File: src/rtl/button_debouncer.sv
// Push-button conditioner: multi-flop synchronizer followed by a debounce FSM
// that only changes btn_clean after DEBOUNCE_CYCLES consecutive stable samples.
//
// state | meaning
// ------+------------------------------------------------------
// LOW   | stable released level, btn_clean=0
// L2H   | qualifying a press, btn_clean=0, busy=1
// HIGH  | stable pressed level, btn_clean=1
// H2L   | qualifying a release, btn_clean=1, busy=1
module button_debouncer #(
   parameter int SYNC_STAGES     = 2,
   parameter int DEBOUNCE_CYCLES = 4
) (
   input  logic clk,
   input  logic rst,
   input  logic btn_raw,
   output logic btn_clean,
   output logic busy
);

   localparam int CW = $clog2(DEBOUNCE_CYCLES + 1);
   localparam logic [CW-1:0] CNT_LAST = CW'(DEBOUNCE_CYCLES - 1);
   localparam logic [CW-1:0] CNT_ONE  = CW'(1);

   // Encoding chosen so bit1 is the clean level and bit0 is busy.
   localparam logic [1:0] ST_LOW  = 2'b00;
   localparam logic [1:0] ST_L2H  = 2'b01;
   localparam logic [1:0] ST_HIGH = 2'b10;
   localparam logic [1:0] ST_H2L  = 2'b11;

   logic [SYNC_STAGES-1:0] sync_q;
   logic                   btn_sync;
   logic [1:0]             state_q, state_d;
   logic [CW-1:0]          cnt_q, cnt_d;

   always_ff @(posedge clk or posedge rst) begin
      if (rst) begin
         sync_q <= '0;
      end else begin
         sync_q <= {sync_q[SYNC_STAGES-2:0], btn_raw};
      end
   end

   assign btn_sync = sync_q[SYNC_STAGES-1];

   always_comb begin
      state_d = state_q;
      cnt_d   = cnt_q;
      case (state_q)
         ST_LOW: begin
            if (btn_sync) begin
               state_d = ST_L2H;
               cnt_d   = CNT_ONE;
            end else begin
               cnt_d   = '0;
            end
         end
         ST_L2H: begin
            if (!btn_sync) begin
               state_d = ST_LOW;
               cnt_d   = '0;
            end else if (cnt_q == CNT_LAST) begin
               state_d = ST_HIGH;
               cnt_d   = '0;
            end else begin
               cnt_d   = cnt_q + CNT_ONE;
            end
         end
         ST_HIGH: begin
            if (!btn_sync) begin
               state_d = ST_H2L;
               cnt_d   = CNT_ONE;
            end
         end
         ST_H2L: begin
            if (btn_sync) begin
               state_d = ST_HIGH;
               cnt_d   = '0;
            end else if (cnt_q == CNT_LAST) begin
               state_d = ST_LOW;
               cnt_d   = '0;
            end else begin
               cnt_d   = cnt_q + CNT_ONE;
            end
         end
         default: begin
            state_d = ST_LOW;
            cnt_d   = '0;
         end
      endcase
   end

   always_ff @(posedge clk or posedge rst) begin
      if (rst) begin
         state_q <= ST_LOW;
         cnt_q   <= '0;
      end else begin
         state_q <= state_d;
         cnt_q   <= cnt_d;
      end
   end

   assign btn_clean = (state_q == ST_HIGH) || (state_q == ST_H2L);
   assign busy      = (state_q == ST_L2H)  || (state_q == ST_H2L);

endmodule

File: config.mk
export PLATFORM = asap7
export DESIGN_NAME = button_debouncer
export DESIGN_NICKNAME = d
export VERILOG_FILES = /design/src/rtl/button_debouncer.sv
export SDC_FILE = /design/constraint.sdc
export NUM_CORES = 1
export LEC_CHECK = 0
export ABC_AREA = 1
export BUFFER_PORTS_ARGS = -buffer_cell BUFx2_ASAP7_75t_R
export CORE_AREA = 2.5 2.5 6.6 6.8
export CORNER = WC
export DETAILED_ROUTE_END_ITERATION = 7
export DIE_AREA = 0 0 9.1 9.3
export GPL_TIMING_DRIVEN = 0
export SETUP_SLACK_MARGIN = 10.0
export SYNTH_ARGS = -nofsm -noshare
export SYNTH_HDL_FRONTEND = slang
export SYNTH_SLANG_ARGS = --single-unit
File: constraint.sdc
# times in ps, capacitances in fF
create_clock -name clk -period 330 [get_ports clk]
set_input_delay 16.5 -clock clk [delete_from_list [all_inputs] [get_ports clk]]
set_output_delay 16.5 -clock clk [all_outputs]
set_load 2 [all_outputs]
==> results of run 1 <==
## power by group through the flow
stage	Clock, mW	Sequential, mW	Combinational [mW]
after floorplan	0	0.0313	0.0364
after global placement	0	0.0317	0.0426
after detailed placement	0	0.0318	0.0429
after CTS	0.0251	0.0314	0.0436
after global routing	0.0263	0.0319	0.0451
final	0.0249	0.0313	0.0426
## kinds of logic after synthesis
kind of cell              count (synthesis)  synth area share, %
buffers and inverters                     9                10.14
and+or+nand+nor                          12                26.03
AOI/OAI and AO/OA                         4                9.863
xor gates and xnor gates                  1                3.288
other                                     1               0.8219
DFF                                       7                49.86
## cells in the mapped netlist
library cell / number / area (um^2)
BUFx6f: 1 / 0.1458
INVx1: 6 / 0.2624
NOR3x1: 1 / 0.1604
NOR2x1: 5 / 0.4374
AND2x2: 1 / 0.08748
XOR2x1: 1 / 0.1750
AOI21x1: 2 / 0.2333
AND3x1: 1 / 0.08748
INVx2: 1 / 0.05832
INVx3: 1 / 0.07290
TIEHIx1: 1 / 0.04374
DFFASRHQNx1: 7 / 2.654
OAI21x1: 1 / 0.1166
AOI211x1: 1 / 0.1750
NAND3x1: 2 / 0.3208
AND2x4: 2 / 0.2916
## metal layers
metal	track usage, %	share of wire [%]	vias up
M7	0	0	-
M6	0	0	0
M5	0.7648	5.3	0
M4	1.290	12	3
M3	1.823	40	9
M2	2.656	41	150
M1	-	-	125
## worst max-delay path: cells and delay by family, from the launching register on
kind	cells	cell delay, ps
buf+inv	2	70
flops	1	118
## layout make-up
cell class	count	area, um^2
plain buffers	1	0.1458
clock buffers	4	0.4228
fillers	89	9.010
inverters	8	0.3937
multi-input cells	17	2.085
flip-flops and latches	7	2.654
well taps	30	0.8748
tie cells	7	0.3062
repair buffers	7	0.5103
## stage by stage
stage	instances	total power, mW	hold WS (ps)
after floorplan	40	0.06771	-2.357
after global placement	74	0.07432	23.46
after detailed placement	74	0.07474	23.48
after CTS	81	0.1000	2.391
after global routing	81	0.1033	2.404
final	81	0.09880	1.628
## sequential cells by signal, summed over array words and instances, names as in the netlist
name,flops
sync_q,2
state_q,2
cnt_q,3
## worst max-delay path by stage
stage | end | slack [ps] | cells past startpoint
after detailed placement | cnt_q[1]$_DFFE_PP0P_ | 68 | 4
after global routing | busy | 60 | 2
after global placement | cnt_q[1]$_DFFE_PP0P_ | 69 | 4
final | busy | 70 | 2
after floorplan | state_q[1]$_DFFE_PP0P_ | 80 | 4
after CTS | busy | 67 | 2
## cells in the final DEF, fill, tap and decap left out, types with 2 or more instances in the layout
cell         synthesis  layout
NAND3x1              2       2
NOR2x1               5       5
DFFASRHQNx1          7       7
AND2x4               2       2
AOI21x1              2       2
TIEHIx1              1       7
INVx1                6       6
BUFx2                0      10
==> impl_summary.log, run 1 <==
INFO  metric worst-path-max-fanout = 4
INFO  metric worst-endpoint-arrival = 243 ps
INFO  metric tritoncts = done
INFO  metric layout.nets = 55
INFO  metric grt_pass1_vias = 294
INFO  metric ordered_cell_list_for_the_critical_path = INVx3 > BUFx2
INFO  metric grt_util_all_layers = 1.291%
INFO  metric clk_pin_slew = 26 ps
INFO  metric synth-seq-area-share = 49.86%
INFO  metric drt_first_iter_violations = 3
INFO  metric finalMaxSlewViolations = 0
INFO  metric relative_slew_slack = 71.93%
INFO  metric crit_required = 314 ps
INFO  metric wl_m3 = 30 um
INFO  metric number_of_optimization_iterations_in_the_first_detailed_route_pass = 2
INFO  metric portion_of_total_power_attributed_to_combinational_logic = 43.1%
INFO  metric synth_cell_types = 16
INFO  metric power.switching_fraction = 37.42%
INFO  metric seq_power_share = 31.7%
INFO  metric worst-r2r-setup-slack = 70 ps
INFO  metric min-delay-path-class = in -> async
INFO  metric number_of_sinks_driven_by_the_clock_tree = 7
INFO  metric worstReg2RegStart = sync_q[1]$_DFF_PP0_
INFO  metric power.switching = 0.03697 mW
INFO  metric postLayoutCoreUtil = 45.07%
INFO  metric cell_area_synth = 5.322 um^2
INFO  metric synth-warning-count = 1
INFO  metric timing.final.setup_violations = 0
INFO  metric full_die_area = 84.63 um^2
INFO  metric fmaxAchievable = 3.849 GHz
INFO  metric clockPowerShare = 25.2%
INFO  metric total_leakage_power = 60.34 nW
INFO  metric crit-reg2reg-capture = cnt_q[1]$_DFFE_PP0P_
INFO  metric finalCritPeriodShare = 78.72%
INFO  metric cts_root_buf = BUFx2
INFO  metric start_util = 32.45%
INFO  metric design.core.area = 16.40 um^2
INFO  metric clock-skew-final = 4.300 ps
INFO  metric io-pin-count = 5
INFO  metric cts_max_path_buffers = 2
INFO  metric maxCapViolCount = 0
INFO  metric avg_vias_per_cell = 3.543
INFO  metric cts_hold_repair.buffers = 3
INFO  metric least_setup_slack_across_all_paths_after_layout = 70.21 ps
INFO  metric worst_r2r_path_depth = 4
INFO  metric routabilityCongestion = 0.4379
INFO  metric fp.dieH = 9.300 um
INFO  metric areaGrowthSynthToFinish = 38.90%
INFO  metric placedInstanceArea = 6.751 um^2
INFO  metric min_period = 259.8 ps
INFO  metric route.final.wire_length = 75 um
INFO  metric synthesized_instance_count = 34
INFO  metric worst_skew_pair_later_pin_latency = 56 ps
INFO  metric report.final.hold_viol_count = 0
INFO  metric place_hpwl = 63.80 um
INFO  metric route.detailed.drc = 0
INFO  metric post_drt_wl_per_cell = 0.9259 um
INFO  metric critical_path.startpoint_type = flop
INFO  metric die_w = 9.100 um
INFO  metric run_status = finished clean
INFO  metric floorplan.rows = 15
INFO  metric cts_inserted_buffers = 3
INFO  metric powerDensity = 13370 nW/um^2
INFO  metric global_route.overflow_total = 0
INFO  metric worst-setup-path-type = reg -> out
INFO  metric cts_setup_buffers = 0
INFO  metric timing.critical_path.to_type = output pin
INFO  metric detailedPlace.worstSlack = 68.08 ps
INFO  metric grt_pass1_wl = 132 um
INFO  metric quantity_of_gates_resized_following_cts = 0
INFO  metric m4_wirelength = 9 um
INFO  metric peakVddDrop = 0.003258 V
INFO  metric final_design_area_no_fill = 7.392 um^2
INFO  metric critical_path_start = state_q[0]$_DFFE_PP0P_
INFO  metric flip_flop_and_latch_count_after_synthesis = 7
INFO  metric critPathSlowestCell = DFFASRHQNx1
INFO  metric grt_max_degree = 8
INFO  metric drt.antenna.violating_nets = 0
INFO  metric antennaDiodeCount = 0
INFO  metric syn_area_per_cell = 0.1565 um^2
INFO  metric final_layout_size_suffix_gt1_share = 33.33%
INFO  metric worstMarginPinSlew = 89.81 ps
INFO  metric internal-power = 0.06177 mW
INFO  metric cp_slowest_stage_delay = 118 ps
INFO  metric wirelength_m2 = 31 um
INFO  metric io_buffer_count = 4
INFO  metric unrepaired_setup_endpoints_after_global_routing = false
INFO  metric setup_tns = 0 ps
INFO  metric route.vias.total = 287
INFO  metric htreeDepth = 1
No activity file was read; power rests on OpenSTA's default activity.
==> run 2, diff against run 1 <==
clock period = 240 ps   (was 330 ps; I/O delays follow)
==> run 2 against run 1 <==
  * The flow now finishes with violations (setup timing)
  * Combinational power grew 67%
  * Clock skew shrank 0.99 ps
  * Core utilization grew 1.4 points
  * Wire length grew 1.3%
  * Design area grew 3.2%
  * First-iteration DRC count grew 33%
  * Cell count grew 3.7%
  * Sequential share of layout area shrank 1.1 points
  * Setup slack lost 81 ps
  * Flip-flop and latch count is the same
  * Clock-buffer cell count is the same
  * Register-to-register slack lost 81 ps
  * Critical endpoint is now cnt_q[2]$_DFFE_PP0P_
  * Largest power group unchanged
==> impl_summary.log, run 2 (synthesized netlist as in run 1, its figures left out) <==
INFO  metric timing.critical_path.to_type = flop (was output pin)
INFO  metric report.final.hold_viol_count = 0 (unchanged)
INFO  metric finalCritPeriodShare = 104.4%
INFO  metric route.vias.total = 324 (was 287)
INFO  metric clockPowerShare = 16.4% (was 25.2%)
INFO  metric worstMarginPinSlew = 92.46 ps (was 89.81 ps)
INFO  metric post_drt_wl_per_cell = 0.9048 um (was 0.9259 um)
INFO  metric antennaDiodeCount = 0 (unchanged)
INFO  metric internal-power = 0.08367 mW (was 0.06177 mW)
INFO  metric critical_path_start = state_q[0]$_DFFE_PP0P_ (unchanged)
INFO  metric setup_tns = -34.82 ps (was 0 ps)
INFO  metric final_design_area_no_fill = 7.625 um^2 (was 7.392 um^2)
INFO  metric layout_top_registers = cnt_q: 3 flops, state_q: 2 flops, sync_q: 2 flops (unchanged)
INFO  metric design.core.area = 16.40 um^2 (unchanged)
INFO  metric clk_pin_slew = 23 ps (was 26 ps)
INFO  metric die_w = 9.100 um (unchanged)
INFO  metric grt_max_degree = 8 (unchanged)
INFO  metric tritoncts = done (unchanged)
INFO  metric clock-skew-final = 3.307 ps (was 4.300 ps)
INFO  metric wirelength_m2 = 28 um (was 31 um)
INFO  metric number_of_sinks_driven_by_the_clock_tree = 7 (unchanged)
INFO  metric fp.dieH = 9.300 um (unchanged)
INFO  metric worst_skew_pair_later_pin_latency = 54 ps (was 56 ps)
INFO  metric crit-reg2reg-capture = cnt_q[2]$_DFFE_PP0P_ (was cnt_q[1]$_DFFE_PP0P_)
INFO  metric placedInstanceArea = 6.765 um^2 (was 6.751 um^2)
INFO  metric cts_root_buf = BUFx2 (unchanged)
INFO  metric drt.antenna.violating_nets = 0 (unchanged)
INFO  metric powerDensity = 17890 nW/um^2 (was 13370 nW/um^2)
INFO  metric layout.cells.most_common = BUFx2 (unchanged)
INFO  metric critical_path.startpoint_type = flop (unchanged)
INFO  metric global_route.overflow_total = 0 (unchanged)
INFO  metric io_buffer_count = 4 (unchanged)
INFO  metric relative_slew_slack = 71.10% (was 71.93%)
INFO  metric peakVddDrop = 0.004322 V (was 0.003258 V)
INFO  metric worst-endpoint-arrival = 274 ps (was 243 ps)
INFO  metric layout.nets = 58 (was 55)
INFO  metric worst-setup-path-type = reg -> reg (was reg -> out)
INFO  metric worst-r2r-setup-slack = -11 ps (was 70 ps)
INFO  metric layout.filler_cells = 85 (was 89)
INFO  metric grt_util_all_layers = 1.390% (was 1.291%)
INFO  metric max_ffs_per_register = 3 (unchanged)
INFO  metric place_hpwl = 60.80 um (was 63.80 um)
INFO  metric unrepaired_setup_endpoints_after_global_routing = true (was false)
INFO  metric worst_r2r_path_depth = 4 (unchanged)
INFO  metric grt_pass1_wl = 145 um (was 132 um)
INFO  metric placed_cells = 74 (unchanged)
INFO  metric total_leakage_power = 64.77 nW (was 60.34 nW)
INFO  metric m4_wirelength = 7 um (was 9 um)
INFO  metric mostFrequentLayoutCells = 11 x BUFx2, 7 x DFFASRHQNx1, 7 x TIEHIx1 (was 10 x BUFx2, 7 x DFFASRHQNx1, 7 x TIEHIx1)
INFO  metric fmaxAchievable = 3.991 GHz
INFO  metric worstReg2RegStart = state_q[0]$_DFFE_PP0P_ (was sync_q[1]$_DFF_PP0_)
INFO  metric min_period = 250.5 ps
INFO  metric detailedPlace.worstSlack = -12.65 ps (was 68.08 ps)
INFO  metric crit_required = 264 ps (was 314 ps)
INFO  metric full_die_area = 84.63 um^2 (unchanged)
INFO  metric cts_inserted_buffers = 3 (unchanged)
INFO  metric power.switching = 0.05265 mW (was 0.03697 mW)
INFO  metric timing.final.setup_violations = 5 (was 0)
INFO  metric finalMaxSlewViolations = 0 (unchanged)
INFO  metric routabilityCongestion = 0.4480 (was 0.4379)
INFO  metric cts_max_path_buffers = 2 (unchanged)
INFO  metric least_setup_slack_across_all_paths_after_layout = -10.54 ps (was 70.21 ps)
INFO  metric drt_first_iter_violations = 4 (was 3)
INFO  metric power.switching_fraction = 38.60% (was 37.42%)
INFO  metric layoutNonFillerInstCount = 84 (was 81)
INFO  metric io-pin-count = 5 (unchanged)
INFO  metric maxCapViolCount = 0 (unchanged)
INFO  metric areaGrowthSynthToFinish = 43.28% (was 38.90%)
INFO  metric run_status = complete, but fails checks (was finished clean)
INFO  metric start_util = 32.45% (unchanged)
INFO  metric grt_pass1_vias = 349 (was 294)
INFO  metric htreeDepth = 1 (unchanged)
INFO  metric worst-path-max-fanout = 3 (was 4)
INFO  metric failed_checks = setup timing
INFO  metric portion_of_total_power_attributed_to_combinational_logic = 52.2% (was 43.1%)
INFO  metric final_layout_size_suffix_gt1_share = 38.89% (was 33.33%)
INFO  metric number_of_optimization_iterations_in_the_first_detailed_route_pass = 2 (unchanged)
INFO  metric postLayoutCoreUtil = 46.49% (was 45.07%)
INFO  metric route.final.wire_length = 76 um (was 75 um)
INFO  metric critPathCapture = cnt_q[2]$_DFFE_PP0P_ (was busy)
INFO  metric min-delay-path-class = in -> async (unchanged)
INFO  metric avg_vias_per_cell = 3.857 (was 3.543)
INFO  metric route.detailed.drc = 0 (unchanged)
INFO  metric wl_m3 = 38 um (was 30 um)
INFO  metric seq_power_share = 31.5% (was 31.7%)
INFO  metric largest-register = cnt_q (unchanged)
INFO  metric floorplan.rows = 15 (unchanged)
-- run 2: cell types whose count changed in the layout (fill, tap and decap cells not counted), sizes merged --
cell,change
BUF,+3
-- run 2: worst min-delay path by stage --
stage,startpoint,endpoint,cells past startpoint
finish,rst,cnt_q[2]$_DFFE_PP0P_,3
global route,rst,cnt_q[2]$_DFFE_PP0P_,3
CTS,rst,cnt_q[2]$_DFFE_PP0P_,3
detailed placement,btn_raw,sync_q[0]$_DFF_PP0_,1
global placement,btn_raw,sync_q[0]$_DFF_PP0_,1
floorplan,btn_raw,sync_q[0]$_DFF_PP0_,0
-- run 2: final cells by class --
class	instances	area, um^2	area share (%)
Inverter	8	0.4374	5.736
Buffer	1	0.1458	1.912
Tap cell	30	0.8748	11.47
Sequential cell	7	2.654	34.80
Tie cell	7	0.3062	4.015
Timing Repair Buffer	10	0.8311	10.90
Clock buffer	4	0.2916	3.824
Multi-Input combinational cell	17	2.085	27.34
-- run 2: per-layer routing --
metal | track usage [%] | up-vias | part of all wire [%]
M6 | 0 | 0 | 0
M3 | 2.467 | 7 | 50
M4 | 1.191 | 4 | 9.2
M2 | 2.653 | 182 | 37
M5 | 0.5736 | 0 | 1.3
M7 | 0 | - | 0
M1 | - | 131 | -
-- run 2: power by group through the flow --
stage / Clock, mW / Sequential [mW] / Combinational [mW]
finish: 0.0223 / 0.0429 / 0.0711
global route: 0.0236 / 0.0436 / 0.0748
CTS: 0.0227 / 0.0430 / 0.0717
detailed placement: 0 / 0.0438 / 0.0587
global placement: 0 / 0.0437 / 0.0586
floorplan: 0 / 0.0431 / 0.0501
-- run 2: timing repair --
action,CTS,global route
setup buffers,3,0
pin swaps,2,0
gates resized for setup,5,0
endpoints found under the setup margin,7,7
hold buffers,3,0
endpoints found under the hold margin,8,0
gates cloned,0,0
-- run 2: stage by stage --
step	power [mW]	hold WS, ps
floorplan	0.09322	-6.857
global placement	0.1024	18.97
detailed placement	0.1025	18.98
CTS	0.1373	1.179
global route	0.1420	7.525
finish	0.1364	0.9114
-- run 2: worst max-delay path, stage by stage, from the launching register on --
cell and delay [ps]:
DFFASRHQNx1 114, BUFx3 43, NOR2x1 19, AOI21x1 24, NOR2x1 20
==> run 3, diff against run 2 <==
clock period = 220 ps   (was 240 ps; I/O delays follow)
==> run 3 against run 2 <==
  * The flow still finishes with violations (setup timing)
  * Power rose by 11%
  * Setup slack worse by 20 ps
  * Clock skew shrank 0.56 ps
  * Cell count did not move
  * Via count is 2.2% lower
==> impl_summary.log, run 3 (synthesized netlist as in run 1, its figures left out) <==
INFO  metric cts_max_path_buffers = 2 (unchanged)
INFO  metric mostFrequentLayoutCells = 11 x BUFx2, 7 x DFFASRHQNx1, 7 x TIEHIx1 (unchanged)
INFO  metric area_of_combinational_cells_with_multiple_inputs = 2.085 um^2 (unchanged)
INFO  metric place_hpwl = 65.20 um (was 60.80 um)
INFO  metric layout_top_registers = cnt_q: 3 flops, state_q: 2 flops, sync_q: 2 flops (unchanged)
INFO  metric unrepaired_setup_endpoints_after_global_routing = true (unchanged)
INFO  metric antennaDiodeCount = 0 (unchanged)
INFO  metric layout.filler_cells = 88 (was 85)
INFO  metric maxCapViolCount = 0 (unchanged)
INFO  metric max_ffs_per_register = 3 (unchanged)
INFO  metric least_setup_slack_across_all_paths_after_layout = -30.62 ps (was -10.54 ps)
INFO  metric timing.final.setup_violations = 7 (was 5)
INFO  metric layout.cells.most_common = BUFx2 (unchanged)
INFO  metric io_buffer_count = 4 (unchanged)
INFO  metric full_die_area = 84.63 um^2 (unchanged)
INFO  metric route.vias.total = 317 (was 324)
INFO  metric layout.nets = 58 (unchanged)
INFO  metric powerDensity = 19680 nW/um^2 (was 17890 nW/um^2)
INFO  metric power.switching_fraction = 38.12% (was 38.60%)
INFO  metric drt.antenna.violating_nets = 0 (unchanged)
INFO  metric drt_first_iter_violations = 7 (was 4)
INFO  metric detailedPlace.worstSlack = -33.47 ps (was -12.65 ps)
INFO  metric internal-power = 0.09352 mW (was 0.08367 mW)
INFO  metric avg_vias_per_cell = 3.774 (was 3.857)
INFO  metric global_route.overflow_total = 0 (unchanged)
INFO  metric cts_inserted_buffers = 3 (unchanged)
INFO  metric worst_skew_pair_later_pin_latency = 53 ps (was 54 ps)
INFO  metric total_leakage_power = 66.18 nW (was 64.77 nW)
INFO  metric seq_power_share = 30.9% (was 31.5%)
INFO  metric areaGrowthSynthToFinish = 44.38% (was 43.28%)
INFO  metric post_drt_wl_per_cell = 0.9286 um (was 0.9048 um)
INFO  metric report.final.hold_viol_count = 0 (unchanged)
INFO  metric io-pin-count = 5 (unchanged)
INFO  metric failed_checks = setup timing (unchanged)
INFO  metric finalMaxSlewViolations = 0 (unchanged)
INFO  metric setup_tns = -172.0 ps (was -34.82 ps)
INFO  metric floorplan.rows = 15 (unchanged)
INFO  metric htreeDepth = 1 (unchanged)
INFO  metric tritoncts = done (unchanged)
INFO  metric finalCritPeriodShare = 113.9% (was 104.4%)
INFO  metric route.detailed.drc = 0 (unchanged)
INFO  metric power.switching = 0.05766 mW (was 0.05265 mW)
INFO  metric portion_of_total_power_attributed_to_combinational_logic = 53.0% (was 52.2%)
INFO  metric worst-setup-path-type = reg -> reg (unchanged)
INFO  metric number_of_optimization_iterations_in_the_first_detailed_route_pass = 2 (unchanged)
INFO  metric min-delay-path-class = in -> async (unchanged)
INFO  metric die_w = 9.100 um (unchanged)
INFO  metric design.core.area = 16.40 um^2 (unchanged)
INFO  metric min_period = 250.6 ps (was 250.5 ps)
INFO  metric run_status = complete, but fails checks (unchanged)
INFO  metric seq_area = 2.654 um^2 (unchanged)
INFO  metric fp.dieH = 9.300 um (unchanged)
INFO  metric clockPowerShare = 16.1% (was 16.4%)
INFO  metric crit_required = 244 ps (was 264 ps)
INFO  metric clk_pin_slew = 22 ps (was 23 ps)
INFO  metric timing.critical_path.to_type = flop (unchanged)
INFO  metric worst-path-max-fanout = 3 (unchanged)
INFO  metric clock-skew-final = 2.743 ps (was 3.307 ps)
INFO  metric grt_max_degree = 8 (unchanged)
INFO  metric largest-register = cnt_q (unchanged)
INFO  metric grt_pass1_vias = 284 (was 349)
INFO  metric routabilityCongestion = 0.4349 (was 0.4480)
INFO  metric number_of_sinks_driven_by_the_clock_tree = 7 (unchanged)
INFO  metric fmaxAchievable = 3.990 GHz (was 3.991 GHz)
INFO  metric grt_util_all_layers = 1.299% (was 1.390%)
INFO  metric route.final.wire_length = 78 um (was 76 um)
INFO  metric critical_path.startpoint_type = flop (unchanged)
INFO  metric grt_pass1_wl = 124 um (was 145 um)
INFO  metric worstMarginPinSlew = 91.66 ps (was 92.46 ps)
INFO  metric start_util = 32.45% (unchanged)
INFO  metric peakVddDrop = 0.005338 V (was 0.004322 V)
INFO  metric final_layout_size_suffix_gt1_share = 38.89% (unchanged)
INFO  metric relative_slew_slack = 71.36% (was 71.10%)
INFO  metric cts_root_buf = BUFx2 (unchanged)
INFO  metric worst-endpoint-arrival = 274 ps (about the same)
run 3: cell count changes in the layout (fill, tap and decap cells not counted):
| cell | delta |
|---|---|
| BUFx3 | -1 |
| BUFx6f | +1 |
run 3: layout make-up:
class	count	area share [%]
well taps	30	11.39
multi-input cells	17	27.13
tie cells	7	3.985
inverters	8	5.693
repair buffers	10	11.57
flip-flops and latches	7	34.54
clock buffers	4	3.795
plain buffers	1	1.898
run 3: through the flow:
step	total power [mW]	hold slack, ps	util [%]	cells	cell area (um^2)
finish	0.1513	0.3864	46.84	84	7.684
global placement	0.1116	17.91	41.24	74	6.765
CTS	0.1501	0.07906	46.49	84	7.625
detailed placement	0.1120	18.27	41.24	74	6.765
floorplan	0.1017	-7.857	-	40	5.599
global route	0.1579	0.4637	46.84	84	7.684
run 3: timing repair:
| item | in CTS | in global routing |
|---|---|---|
| hold buffers | 3 | 0 |
| setup buffers | 3 | 0 |
| setup endpoints to repair | 7 | 7 |
| gates resized for setup | 5 | 2 |
| hold endpoints to repair | 8 | 0 |
| pin swaps | 2 | 1 |
run 3: final timing paths:
path	slack [ps]	start	to	cells after the start
setup / recovery	-31	state_q[0]$_DFFE_PP0P_	cnt_q[1]$_DFFE_PP0P_	4
hold / removal	0.4	rst	cnt_q[2]$_DFFE_PP0P_	3
setup reg to reg	-31	state_q[0]$_DFFE_PP0P_	cnt_q[1]$_DFFE_PP0P_	4
hold reg to reg	70	sync_q[0]$_DFF_PP0_	sync_q[1]$_DFF_PP0_	1
max in group asynchronous	193	rst	state_q[1]$_DFFE_PP0P_	3
min in group clk	10	btn_raw	sync_q[0]$_DFF_PP0_	3
run 3: critical path: stages (launching register included):
cell and delay, ps:
DFFASRHQNx1 115, BUFx3 43, NOR2x1 18, AOI21x1 23, NOR2x1 21
run 3: layer usage:
metal	track usage, %	part of all wire, %	wire (um)	up-vias
M7	0	0	0	-
M6	0	0	0	0
M5	1.195	7.7	6	0
M4	1.290	12	9	6
M3	1.788	41	32	10
M2	2.354	37	29	170
M1	-	-	-	131
run 3: power by group through the flow:
stage / combinational [mW] / clock (mW) / sequential [mW]
floorplan: 0.0547 / 0 / 0.0470
global placement: 0.0639 / 0 / 0.0477
detailed placement: 0.0642 / 0 / 0.0478
CTS: 0.0783 / 0.0249 / 0.0469
global route: 0.0838 / 0.0267 / 0.0474
finish: 0.0802 / 0.0243 / 0.0467
